### src/rtl/servo_btn_ctrl_10khz.sv
// Two-button direction command stage for the 10 kHz servo PWM: synchronise, debounce,
// timed hold and simultaneous-press freeze. Define SERVO_AUTO_SWEEP_EN for the auto sweep.
module servo_btn_ctrl_10khz #(
  parameter int unsigned DEBOUNCE_TICKS    = 200,
  parameter int unsigned HOLD_TICKS        = 10000,
  parameter int unsigned SWEEP_DWELL_TICKS = 5000
) (
  input  logic       clk,
  input  logic       rst,
  input  logic       btn_l,
  input  logic       btn_r,
  input  logic       sweep_en,
  output logic       l_ctrl,
  output logic       r_ctrl,
  output logic [1:0] state
);

  typedef enum logic [1:0] {
    CENTER = 2'b00,
    LEFT   = 2'b01,
    RIGHT  = 2'b10,
    FREEZE = 2'b11
  } state_t;

  localparam logic [16:0] DEB_LIMIT = 17'(DEBOUNCE_TICKS);
  localparam logic [15:0] HOLD_LOAD = (HOLD_TICKS == 0) ? 16'd0 : 16'(HOLD_TICKS - 1);
  localparam logic        HOLD_EN   = (HOLD_TICKS != 0);

  // index 0 is the left button, index 1 the right button
  logic [1:0]  sync_a;
  logic [1:0]  sync_b;
  logic [1:0]  deb;
  logic [1:0]  deb_q;
  logic [15:0] deb_cnt [2];
  logic [1:0]  press;

  state_t      state_q;
  state_t      state_n;
  logic [15:0] hold_cnt;
  logic [15:0] hold_n;
  logic        hold_run;
  logic        hold_run_n;

`ifdef SERVO_AUTO_SWEEP_EN
  localparam logic [15:0] DWELL_LOAD =
    (SWEEP_DWELL_TICKS == 0) ? 16'd0 : 16'(SWEEP_DWELL_TICKS - 1);

  logic        sweep_q;
  logic        sweep_act;
  logic        sweep_act_n;
  logic [1:0]  step_q;
  logic [1:0]  step_n;
  logic [15:0] dwell_cnt;
  logic [15:0] dwell_n;

  function automatic state_t sweep_state(input logic [1:0] s);
    case (s)
      2'd0:    sweep_state = LEFT;
      2'd2:    sweep_state = RIGHT;
      default: sweep_state = CENTER;
    endcase
  endfunction
`else
  logic sweep_unused;
  assign sweep_unused = sweep_en | (SWEEP_DWELL_TICKS == 0);
`endif

  // A debounced level flips only after DEBOUNCE_TICKS consecutive disagreeing samples.
  always_ff @(posedge clk or posedge rst) begin
    if (rst) begin
      sync_a  <= '0;
      sync_b  <= '0;
      deb     <= '0;
      deb_q   <= '0;
      deb_cnt <= '{default: '0};
    end else begin
      sync_a <= {btn_r, btn_l};
      sync_b <= sync_a;
      deb_q  <= deb;
      for (int i = 0; i < 2; i++) begin
        if (sync_b[i] == deb[i]) begin
          deb_cnt[i] <= '0;
        end else if (({1'b0, deb_cnt[i]} + 17'd1) >= DEB_LIMIT) begin
          deb[i]     <= ~deb[i];
          deb_cnt[i] <= '0;
        end else if (deb_cnt[i] != 16'hFFFF) begin
          deb_cnt[i] <= deb_cnt[i] + 16'd1;
        end
      end
    end
  end

  assign press = deb & ~deb_q;

  always_ff @(posedge clk or posedge rst) begin
    if (rst) begin
      state_q   <= CENTER;
      l_ctrl    <= 1'b0;
      r_ctrl    <= 1'b0;
      hold_cnt  <= '0;
      hold_run  <= 1'b0;
`ifdef SERVO_AUTO_SWEEP_EN
      sweep_q   <= 1'b0;
      sweep_act <= 1'b0;
      step_q    <= '0;
      dwell_cnt <= '0;
`endif
    end else begin
      state_q   <= state_n;
      l_ctrl    <= (state_n == LEFT) || (state_n == FREEZE);
      r_ctrl    <= (state_n == RIGHT) || (state_n == FREEZE);
      hold_cnt  <= hold_n;
      hold_run  <= hold_run_n;
`ifdef SERVO_AUTO_SWEEP_EN
      sweep_q   <= sweep_en;
      sweep_act <= sweep_act_n;
      step_q    <= step_n;
      dwell_cnt <= dwell_n;
`endif
    end
  end

  // Presses override everything, including a running sweep.
  always_comb begin
    state_n    = state_q;
    hold_n     = hold_cnt;
    hold_run_n = hold_run;
`ifdef SERVO_AUTO_SWEEP_EN
    sweep_act_n = sweep_act;
    step_n      = step_q;
    dwell_n     = dwell_cnt;
`endif
    if (press != 2'b00) begin
      case (press)
        2'b01:   state_n = LEFT;
        2'b10:   state_n = RIGHT;
        default: state_n = FREEZE;
      endcase
      hold_n     = HOLD_LOAD;
      hold_run_n = HOLD_EN;
`ifdef SERVO_AUTO_SWEEP_EN
      sweep_act_n = 1'b0;
`endif
    end else begin
`ifdef SERVO_AUTO_SWEEP_EN
      if (sweep_act) begin
        if (!sweep_en) begin
          state_n     = CENTER;
          sweep_act_n = 1'b0;
        end else if (dwell_cnt == 16'd0) begin
          step_n  = step_q + 2'd1;
          dwell_n = DWELL_LOAD;
          state_n = sweep_state(step_q + 2'd1);
        end else begin
          dwell_n = dwell_cnt - 16'd1;
        end
      end else if (sweep_en && !sweep_q && (state_q == CENTER)) begin
        sweep_act_n = 1'b1;
        step_n      = 2'd0;
        dwell_n     = DWELL_LOAD;
        state_n     = LEFT;
        hold_run_n  = 1'b0;
      end else
`endif
      if (hold_run) begin
        if (hold_cnt == 16'd0) begin
          state_n    = CENTER;
          hold_run_n = 1'b0;
        end else begin
          hold_n = hold_cnt - 16'd1;
        end
      end
    end
  end

  assign state = state_q;

endmodule

### config.mk
export PLATFORM = asap7
export DESIGN_NAME = servo_btn_ctrl_10khz
export DESIGN_NICKNAME = d
export VERILOG_FILES = /design/src/rtl/servo_btn_ctrl_10khz.sv
export SDC_FILE = /design/constraint.sdc
export NUM_CORES = 1
export LEC_CHECK = 0
export BUFFER_PORTS_ARGS = -buffer_cell BUFx2_ASAP7_75t_R
export CAP_MARGIN = 20
export CORE_AREA = 2 2 9.7 9.9
export CORNER = TC
export CTS_BUF_LIST = BUFx8_ASAP7_75t_R BUFx16f_ASAP7_75t_R
export CTS_CLUSTER_SIZE = 24
export DETAILED_ROUTE_END_ITERATION = 7
export DIE_AREA = 0 0 11.7 11.9
export PLACE_DENSITY_LB_ADDON = 0.3
export SETUP_SLACK_MARGIN = 2.0
export SYNTH_ARGS = -nofsm -noshare
export SYNTH_HDL_FRONTEND = slang
export SYNTH_SLANG_ARGS = --single-unit
### constraint.sdc
# times in ps, capacitances in fF
create_clock -name clk -period 240 [get_ports clk]
set_clock_uncertainty 5 [all_clocks]
set_input_delay 24 -clock clk [delete_from_list [all_inputs] [get_ports clk]]
set_output_delay 24 -clock clk [all_outputs]
set_load 5 [all_outputs]
Yosys cells after proc, flatten, opt, wreduce, memory -nomap -nowiden
Cells that the tools add are included.
{ "totals": {"reg_bits": 61, "in_bits": 5, "output_inout_bits": 4, "wordCells": 61} }
{ "classes": {"add_sub_neg": 5, "n_lt_le_gt_ge": 2, "eq_ne": 10, "mux": 16, "n_bitwise": 6, "reduce_logical": 10} }
{ "ops": {"columns": ["operator", "count"], "rows": [
  ["$mux 16", 9],
  ["$add 16x1->17 const B", 2],
  ["$ge 17x8->1 const B", 2],
  ["$add 16x1->16 const B", 2],
  ["$ne 16x16->1 const B", 2],
  ["$logic_not 16->1", 1],
  ["$sub 16x1->16 const B", 1],
  ["$eq 2x2->1 const B", 3],
  ["$mux 2", 3],
  ["$reduce_and 2->1", 3],
  ["$reduce_bool 3->1", 2],
  ["$eq 2x1->1 const B", 2],
  ["$not 1->1", 4],
  ["$pmux 2 s2", 1],
  ["$reduce_bool 2->1", 2],
  ["$mux 1", 3],
  ["$and 2x2->2", 1],
  ["$eq 1x1->1", 2],
  ["$logic_or 1x1->1", 2],
  ["$ne 2x2->1 const B", 1],
  ["$not 2->2", 1]
]} }

Logic depth before layout (Yosys ltp)
Gate-level depths: netlist (run 1).
{ "depth": {"depth_word": 7, "ltp_mapped": 6, "ltp_nobuf": 5} }

Worst setup path after synthesis (run 1)
Ideal clock, no wire load.
{ "synth_timing": {"kind": "flip-flop to flip-flop", "startpoint": "reg hold_cnt[13]", "endpoint": "reg hold_cnt[2]", "arrival_time_ps": 237.9, "setup_slack_ps": -28.9, "path_stages_with_launch": 7, "n_path_buf": 1, "cell_sequence": "DFFASRHQNx1 AND5x1 AND4x2 BUFx6f OR4x1 XNOR2x2 NAND2x1"} }
{ "synth_via": {"elab_chain_cells": 3} }
{ "synth_lines": {"columns": ["item", "line_no", "source"], "rows": [
  ["start, declared", "39", "logic [15:0] hold_cnt;"],
  ["start signal, assigned", "112", "hold_cnt <= hold_n;"],
  ["$logic_not 16->1", "166", "if (hold_cnt == 16'd0) begin"],
  ["$ne 2x2->1 (no source line)", null, null],
  ["$reduce_and 2->1 (no source line)", null, null]
]} }
Every way passes these cells.
A chain may end at the register's enable or synchronous reset.

Worst setup path in the final report (run 1)
{ "layout_timing": {"startpoint": "reg hold_cnt[7]", "endpoint": "reg hold_cnt[12]"} }
{ "layout_via": {"elab_chain_cells": 4, "elab_cells_between_ends": 7, "cone_classes": "1 x add/sub; 1 x eq/ne; 3 x mux; 2 x reduce/logical"} }
{ "layout_lines": {"columns": ["item", "line_no", "source"], "rows": [
  ["$sub 16x1->16", "170", "hold_n = hold_cnt - 16'd1;"],
  ["$mux 16", "166", null],
  ["$mux 16", "165", "if (hold_run) begin"],
  ["$mux 16", "133", "if (press != 2'b00) begin"]
]} }
Parallel ways exist; a longest one is shown, timed or not. The select of a mux whose other input is x is not followed.

==> metrics.txt, run 1 <==
run status=finished with violations; failing checks=setup timing; Tightest Hold Check Type=in2reg; worst reg2reg path depth=6; Post-Synthesis Mean Instance Area=0.1627 µm²; PD cells=7856 nW/µm²; TritonCTS clock tree=built; count leader, synth=DFFASRHQNx1; Final Core Density=0.6793; r2r setup slk=-27 ps; antenna cells=0; Slew HR=0.6479; Die W=11.70 µm; GPL Wtd Cong=0.5827; Max Cap Violations=0; Core Area=57.56 µm²; share of cells above drive strength 1=0.3887; CP cell instances=BUFx3, AND4x1, NAND2x1, OR5x1, XOR2x2, AND2x2; Final Routed Wirelength=482 µm; gr usage total=0.04548; CP max stage delay=62 ps; FMAX=3.742 GHz; via count=2039; M2 wire length=185 µm; final setup TNS=-166.5 ps; Final min period=267.3 ps; Residual DRC=0; CTS sink count=43; routed length per instance=1.422 µm; hold path cells=3; VDD IR max=3.085 mV; H-tree levels=2; vias per cell=6.015; critical path's slowest cell=DFFASRHQNx1; Synth Warn #=1; Syn Inst Count=187; period utilization=1.114; Required @ worst endpoint=268 ps; max-slew violation count=0; RSZ-0062 raised after global routing=true; R2R Path Start=hold_cnt[7]; Slew @ Worst Pin=112.7 ps; Finish-stage setup viols=17; largest area contributor in the netlist=DFFASRHQNx1; Synth cell types=32; I/O pin cnt=9; post-DP HPWL=345.8 µm; drt first-iter violations=66; pin count of the biggest net entering global routing=32; synth cell count leaders=DFFASRHQNx1 (43), INVx1 (19), NAND2x1 (18); Worst-path clk slew=19 ps; vias in the first global route=1901; CTS buffer count=5; Max Buffers Root-to-Sink=2; Worst Setup Path Type=reg2reg; # rows=28; Synth Cell Area=30.43 µm²; leakage=34.33 nW; DIE AREA=139.2 µm²; crit path DAT=295 ps; post-synth top area share=0.5357; worst skew pair latency=49 ps; fin nets=287; Top FF cell, synth=DFFASRHQNx1; CP startpoint kind=register; Min-Delay Startpoint=btn_l; Die Ht=11.90 µm; main area contributors after synthesis=DFFASRHQNx1 (54%), NAND2x1 (5.2%), AND3x1 (4.9%); M3 Wirelength=242 µm; PortBufs=7; total grt overflow=0; wire length on M4=45 µm; Starting Density=0.5286; Crit. End Element=register; sequential fraction of the synthesis area=0.5357; post-layout worst setup margin=-27.26 ps; hold worst-path end=sync_a[0]; ys async rst share=1.000; pre-CTS WS=-37.35 ps; Synth Register Bits=43; 1st-pass router iterations=2; Reg2Reg Capture Point=hold_cnt[12]; post-route ant nets=0; Area growth syn-to-layout=28.51%; Max FO, Critical Path=5; Final Hold Fails=0; Final Hold Slack=4.498 ps; clk root buf=BUFx8; first-pass GRT wire length=825 µm
==> worst max-delay path by stage <==
stage / depth (start not counted) / to / slack (ps) / from
after floorplan: 6 / hold_cnt[3] / -27 / hold_cnt[13]
after global placement: 5 / hold_cnt[10] / -34 / hold_cnt[13]
after detailed placement: 5 / hold_cnt[10] / -37 / hold_cnt[13]
after CTS: 6 / hold_cnt[12] / -26 / hold_cnt[7]
after global routing: 6 / hold_cnt[12] / -34 / hold_cnt[7]
final: 6 / hold_cnt[12] / -27 / hold_cnt[7]
==> what timing repair did <==
item,in CTS,in global routing
setup endpoints to repair,19,22
hold buffers,5,0
setup buffers,3,0
pin swaps,19,12
hold endpoints to repair,14,0
gates resized for setup,1,3
cloned,1,0
==> per-stage QoR <==
step	power, mW	instances	cell area (µm²)
6_report	0.3072	339	39.10
5_1_grt	0.3176	339	39.10
2_1_floorplan	0.1495	229	32.32
4_1_cts	0.3079	339	38.97
3_3_place_gp	0.1560	322	37.12
3_5_place_dp	0.1564	322	37.12
==> worst max-delay path: cells and delay by family (launching register included) <==
kind | cells | cell delay, ps
xor+xnor | 1 | 34
flops | 1 | 62
simple gates | 4 | 126
buf+inv | 1 | 22
==> power breakdown <==
| group | total, mW | leakage [nW] | switching, mW | internal (mW) |
|---|---|---|---|---|
| registers | 0.129 | 6.28 | 0.00225 | 0.127 |
| logic | 0.0257 | 26.6 | 0.0148 | 0.0109 |
| clock network | 0.153 | 1.45 | 0.0761 | 0.0765 |
==> cells in the final DEF (no fill, tap or decap), types with 6 or more instances in the layout <==
cell         instances
DFFASRHQNx1         43
TIEHIx1             43
BUFx3               36
INVx1               18
AND3x1              17
NAND2x1             17
OR3x1               13
AND2x2              12
BUFx2               12
XOR2x2               9
XNOR2x2              7
OR4x2                7
AND4x1               6
==> metal layers <==
layer | share of wire | vias to the layer above | GRT usage
M7 | 0 | - | 0
M5 | 0.017 | 0 | 0.01201
M6 | 0 | 0 | 0
M1 | - | 779 | -
M3 | 0.50 | 103 | 0.09065
M4 | 0.093 | 12 | 0.01695
M2 | 0.38 | 1145 | 0.1018
==> layout make-up <==
class,instances,area [µm²]
tie cells,43,1.881
clock buffers,5,0.8748
fillers,294,18.46
well taps,56,1.633
clock inverters,3,0.2333
repair buffers,50,4.316
flip-flops and latches,43,16.30
multi-input cells,119,12.96
inverters,20,0.9040
==> state kept, by name, indices dropped and copies added, names as in the netlist, 2 cells and up <==
signal    count
sync_a        2
hold_cnt     16
deb_cnt      16
sync_b        2
deb           2
deb_q         2
==> cells by family (layout without fill, tap and decap cells) <==
kind of cell,after synthesis,count (layout),synth area share
flops,43,43,0.5357
simple gates,87,88,0.2712
compound gates,13,13,0.05127
other cells,1,43,0.001437
buf+inv,25,78,0.04456
xor+xnor,18,18,0.09583
Power figures use the tool's default switching activity.
==> run 2: changes to the inputs <==
- REMOVE_ABC_BUFFERS: not set -> 1
==> run 2 against run 1 <==
Compared with the run above: clock-buffer cell count unchanged; power down 2.3%; via count down 0.78%; fmax up 1.1%; clock power down 5%; first-iteration DRC count down 41%; the flow still finishes with violations (setup timing); non-clock buffer count up 4; flip-flop and latch count unchanged.
==> metrics.txt, run 2 (synthesis gave the netlist of run 1 again) <==
run status=finished with violations; failing checks=setup timing; placed standard-cell area=37.09 µm²; VDD IR max=3.269 mV; vias per cell=5.898; hold path cells=3; Slew @ Worst Pin=127.3 ps; Final min period=264.3 ps; post-DP HPWL=332.8 µm; post-route ant nets=0; CP cell instances=BUFx3, AND4x1, NAND2x1, OR5x1, XOR2x2, AND2x2; antenna cells=0; GPL Wtd Cong=0.5475; CTS buffer count=5; Pwr Total=0.3003 mW; critical path's slowest cell=DFFASRHQNx1; post-layout worst setup margin=-24.30 ps; Final Routed Wirelength=493 µm; crit path DAT=293 ps; M2 wire length=187 µm; clk root buf=BUFx8; fin nets=291; Slew HR=0.6021; leakage=35.12 nW; Crit. End Element=register; Max Buffers Root-to-Sink=2; routed length per instance=1.437 µm; Area growth syn-to-layout=29.90%; TritonCTS clock tree=built; drt first-iter violations=39; I/O pin cnt=9; Die W=11.70 µm; Die Ht=11.90 µm; total grt overflow=0; biggest regs=deb_cnt: 16 flops, hold_cnt: 16 flops; Final Hold Fails=0; H-tree levels=2; Starting Density=0.5286; vias in the first global route=1905; Finish-stage setup viols=15; Max FO, Critical Path=5; RSZ-0062 raised after global routing=true; via count=2023; CTS sink count=43; first-pass GRT wire length=836 µm; # rows=28; max-slew violation count=0; share of cells above drive strength 1=0.3902; Worst-path clk slew=17 ps; Core Area=57.56 µm²; PD cells=7597 nW/µm²; fin cells=343; worst reg2reg path depth=6; wire length on M4=41 µm; PortBufs=7; Max Cap Violations=0; worst skew pair latency=48 ps; CP delay by family, top=simple AND/OR/NAND/NOR gates; CP startpoint kind=register; Residual DRC=0; M3 Wirelength=253 µm; pin count of the biggest net entering global routing=44; CP max stage delay=61 ps; total stage count of the critical path=6; Required @ worst endpoint=268 ps; Worst Setup Path Type=reg2reg; period utilization=1.101; Tightest Hold Check Type=in2reg; DIE AREA=139.2 µm²; WP buf/inv=1; gr usage total=0.04493; final instance area=39.53 µm²; Inst Count DP=323; FMAX=3.784 GHz; commonest non-fill, non-tap cells in the layout=DFFASRHQNx1 (43), TIEHIx1 (43), BUFx3 (43), INVx1 (20), NAND2x1 (18); 1st-pass router iterations=4
-- run 2: worst paths after layout --
kind / end / startpoint / slack, ps
worst min-delay path: sync_a[0] / btn_l / 5
min in group asynchronous: sync_a[1] / rst / 12
max in group asynchronous: deb[1] / rst / 186
worst min register to register: sync_b[0] / sync_a[0] / 42
worst max register to register: hold_cnt[12] / hold_cnt[7] / -24
worst max-delay path: hold_cnt[12] / hold_cnt[7] / -24
-- run 2: layout make-up --
cell class              count  area, µm²
clock buffers               5     0.8748
clock inverters             3     0.1895
fillers                   298      18.04
inverters                  20     0.8894
multi-input cells         119      13.19
flip-flops and latches     43      16.30
well taps                  56      1.633
tie cells                  43      1.881
repair buffers             54      4.564
-- run 2: metrics by stage --
step / util / setup WS, ps / TNS (ps) / hold WS (ps)
after floorplan: - / -34.43 / -284.1 / 8.624
after global placement: 0.6444 / -37.34 / -313.5 / 24.44
after detailed placement: 0.6444 / -40.62 / -371.9 / 24.56
after CTS: 0.6821 / -21.35 / -101.3 / 4.513
after global routing: 0.6867 / -29.29 / -212.0 / 4.424
final: 0.6867 / -24.30 / -139.7 / 5.387
-- run 2: repair_timing --
item,4_1_cts,5_1_grt
hold buffers,4,0
resized for setup,2,3
setup endpoints to repair,19,28
endpoints found under the hold margin,2,0
pin swaps,27,18
setup buffers,6,1
gates cloned,1,0
-- run 2: power by group --
part | internal (mW) | switching [mW]
registers | 0.127 | 0.00221
logic | 0.0106 | 0.0147
clock network | 0.0749 | 0.0710
total | 0.212 | 0.0879
-- run 2: tightest hold or removal path, cell delays in order --
cell	delay, ps
BUFx2	15
BUFx2	17
BUFx2	17
-- run 2: routing by layer --
layer,track usage,vias up,share of wire
M1,-,787,-
M2,0.09982,1145,0.38
M3,0.09176,80,0.51
M4,0.01465,11,0.083
M5,0.01201,0,0.020
M6,0,0,0
M7,0,-,0
==> run 3: changes to the inputs <==
- CELL_PAD_IN_SITES_DETAIL_PLACEMENT: not set -> 2
- CELL_PAD_IN_SITES_GLOBAL_PLACEMENT: not set -> 2
- CORE_AREA: 2 2 9.7 9.9 -> 2 2 11 11.2
- DIE_AREA: 0 0 11.7 11.9 -> 0 0 13 13.2
- SLEW_MARGIN: not set -> 20
==> run 3 against run 2 <==
Compared with the run above: the run still ends with setup timing unresolved; critical path depth unchanged; via count up 2.1%; flip-flop and latch count did not move.
==> metrics.txt, run 3 (synthesis gave the netlist of run 1 again) <==
run status=finished with violations; failing checks=setup timing; commonest non-fill, non-tap cells in the layout=BUFx3 (50), DFFASRHQNx1 (43), TIEHIx1 (43), INVx1 (19); H-tree levels=2; RSZ-0062 raised after global routing=true; drt first-iter violations=14; PD cells=7627 nW/µm²; via count=2066; VDD IR max=3.166 mV; PortBufs=7; DIE AREA=171.6 µm²; hold worst-path end=sync_a[0]; Final Hold Fails=0; R2R Path Start=hold_cnt[0]; gr usage total=0.04438; Residual DRC=0; share of cells above drive strength 1=0.4122; clk root buf=BUFx8; Min-Delay Startpoint=btn_l; 1st-pass router iterations=3; final setup TNS=-291.5 ps; CTS sink count=43; area of the multi-input gates=12.90 µm²; max-slew violation count=0; vias in the first global route=2058; pin count of the biggest net entering global routing=44; Core Area=79.39 µm²; CTS buffer count=5; Final Hold Slack=6.896 ps; FMAX=3.764 GHz; Die Ht=13.20 µm; r2r setup slk=-26 ps; Starting Density=0.3833; Max Cap Violations=0; Final min period=265.7 ps; vias per cell=5.707; # fillers=508; period utilization=1.107; CP startpoint kind=register; commonest non-fill, non-tap cell in the layout=BUFx3; Finish-stage setup viols=20; I/O pin cnt=9; critical path's slowest cell=DFFASRHQNx1; GPL Wtd Cong=0.5319; Max FO, Critical Path=4; fin nets=301; # rows=33; Slew @ Worst Pin=131.9 ps; post-DP HPWL=423.4 µm; CP max stage delay=67 ps; Crit. End Element=register; antenna cells=0; leakage=37.65 nW; Reg2Reg Capture Point=hold_cnt[12]; crit path DAT=292 ps; Required @ worst endpoint=267 ps; worst skew pair latency=48 ps; Area growth syn-to-layout=33.97%; Storage cell area=16.30 µm²; worst reg2reg path depth=6; Slew HR=0.5880; total grt overflow=0; hold path cells=3; routed length per instance=1.693 µm; Max Buffers Root-to-Sink=2; Worst Setup Path Type=reg2reg; Final Routed Wirelength=613 µm; CP cell instances=AND3x1, AND4x2, BUFx6f, OR5x1, XOR2x2, AND2x2; Worst-path clk slew=16 ps; TritonCTS clock tree=built; biggest regs=deb_cnt: 16 flops, hold_cnt: 16 flops; Tightest Hold Check Type=in2reg; first-pass GRT wire length=990 µm; post-route ant nets=0; Pwr Total=0.3109 mW; post-layout worst setup margin=-25.66 ps; Die W=13 µm
run 3: through the flow:
stage	setup slack (ps)	instance area, µm²	util	cells
2_1_floorplan	-34.43	31.80	-	224
3_3_place_gp	-24.96	37.70	0.4749	336
3_5_place_dp	-29.35	37.70	0.4749	336
4_1_cts	-24.79	40.07	0.5047	356
5_1_grt	-33.48	40.77	0.5135	362
6_report	-25.66	40.77	0.5135	362
run 3: per-layer routing:
| metal | GRT usage | vias up | wire [µm] |
|---|---|---|---|
| M1 | - | 802 | - |
| M4 | 0.01384 | 9 | 28 |
| M2 | 0.08756 | 1200 | 223 |
| M5 | 0.01094 | 0 | 12 |
| M7 | 0 | - | 0 |
| M3 | 0.1008 | 55 | 348 |
| M6 | 0 | 0 | 0 |
run 3: area by class of cell:
type,count,share of cell area
clock inverter,1,0.001431
tap,66,0.04721
tie,43,0.04614
inverter,20,0.02182
timing repair buffer,65,0.1413
clock buffer,6,0.02575
multi-input combinational,118,0.3165
sequential,43,0.3999
run 3: worst max path at each step:
stage,startpoint,end,slack [ps],cells past startpoint
after floorplan,hold_cnt[13],hold_cnt[10],-34,5
after detailed placement,hold_cnt[8],hold_cnt[2],-29,6
after global placement,hold_cnt[8],hold_cnt[2],-25,6
after CTS,hold_cnt[0],hold_cnt[12],-25,6
final,hold_cnt[0],hold_cnt[12],-26,6
after global routing,hold_cnt[7],hold_cnt[12],-33,6
run 3: critical path, delay by kind of cell, from the launching register on:
family	cells	cell delay (ps)
flip-flops	1	67
AND/OR/NAND/NOR	4	122
buffers and inverters	1	21
XOR/XNOR	1	34
run 3: where the power goes:
group	internal (mW)	switching, mW	leakage, nW
Combinational	0.0120	0.0155	29.9
Clock	0.0860	0.0683	1.48
Sequential	0.127	0.00225	6.28
run 3: timing repair:
item / 4_1_cts / 5_1_grt
hold buffers: 4 / 0
resized for setup: 3 / 4
endpoints found under the setup margin: 23 / 29
endpoints found under the hold margin: 2 / 0
setup buffers: 9 / 6
pin swaps: 33 / 19
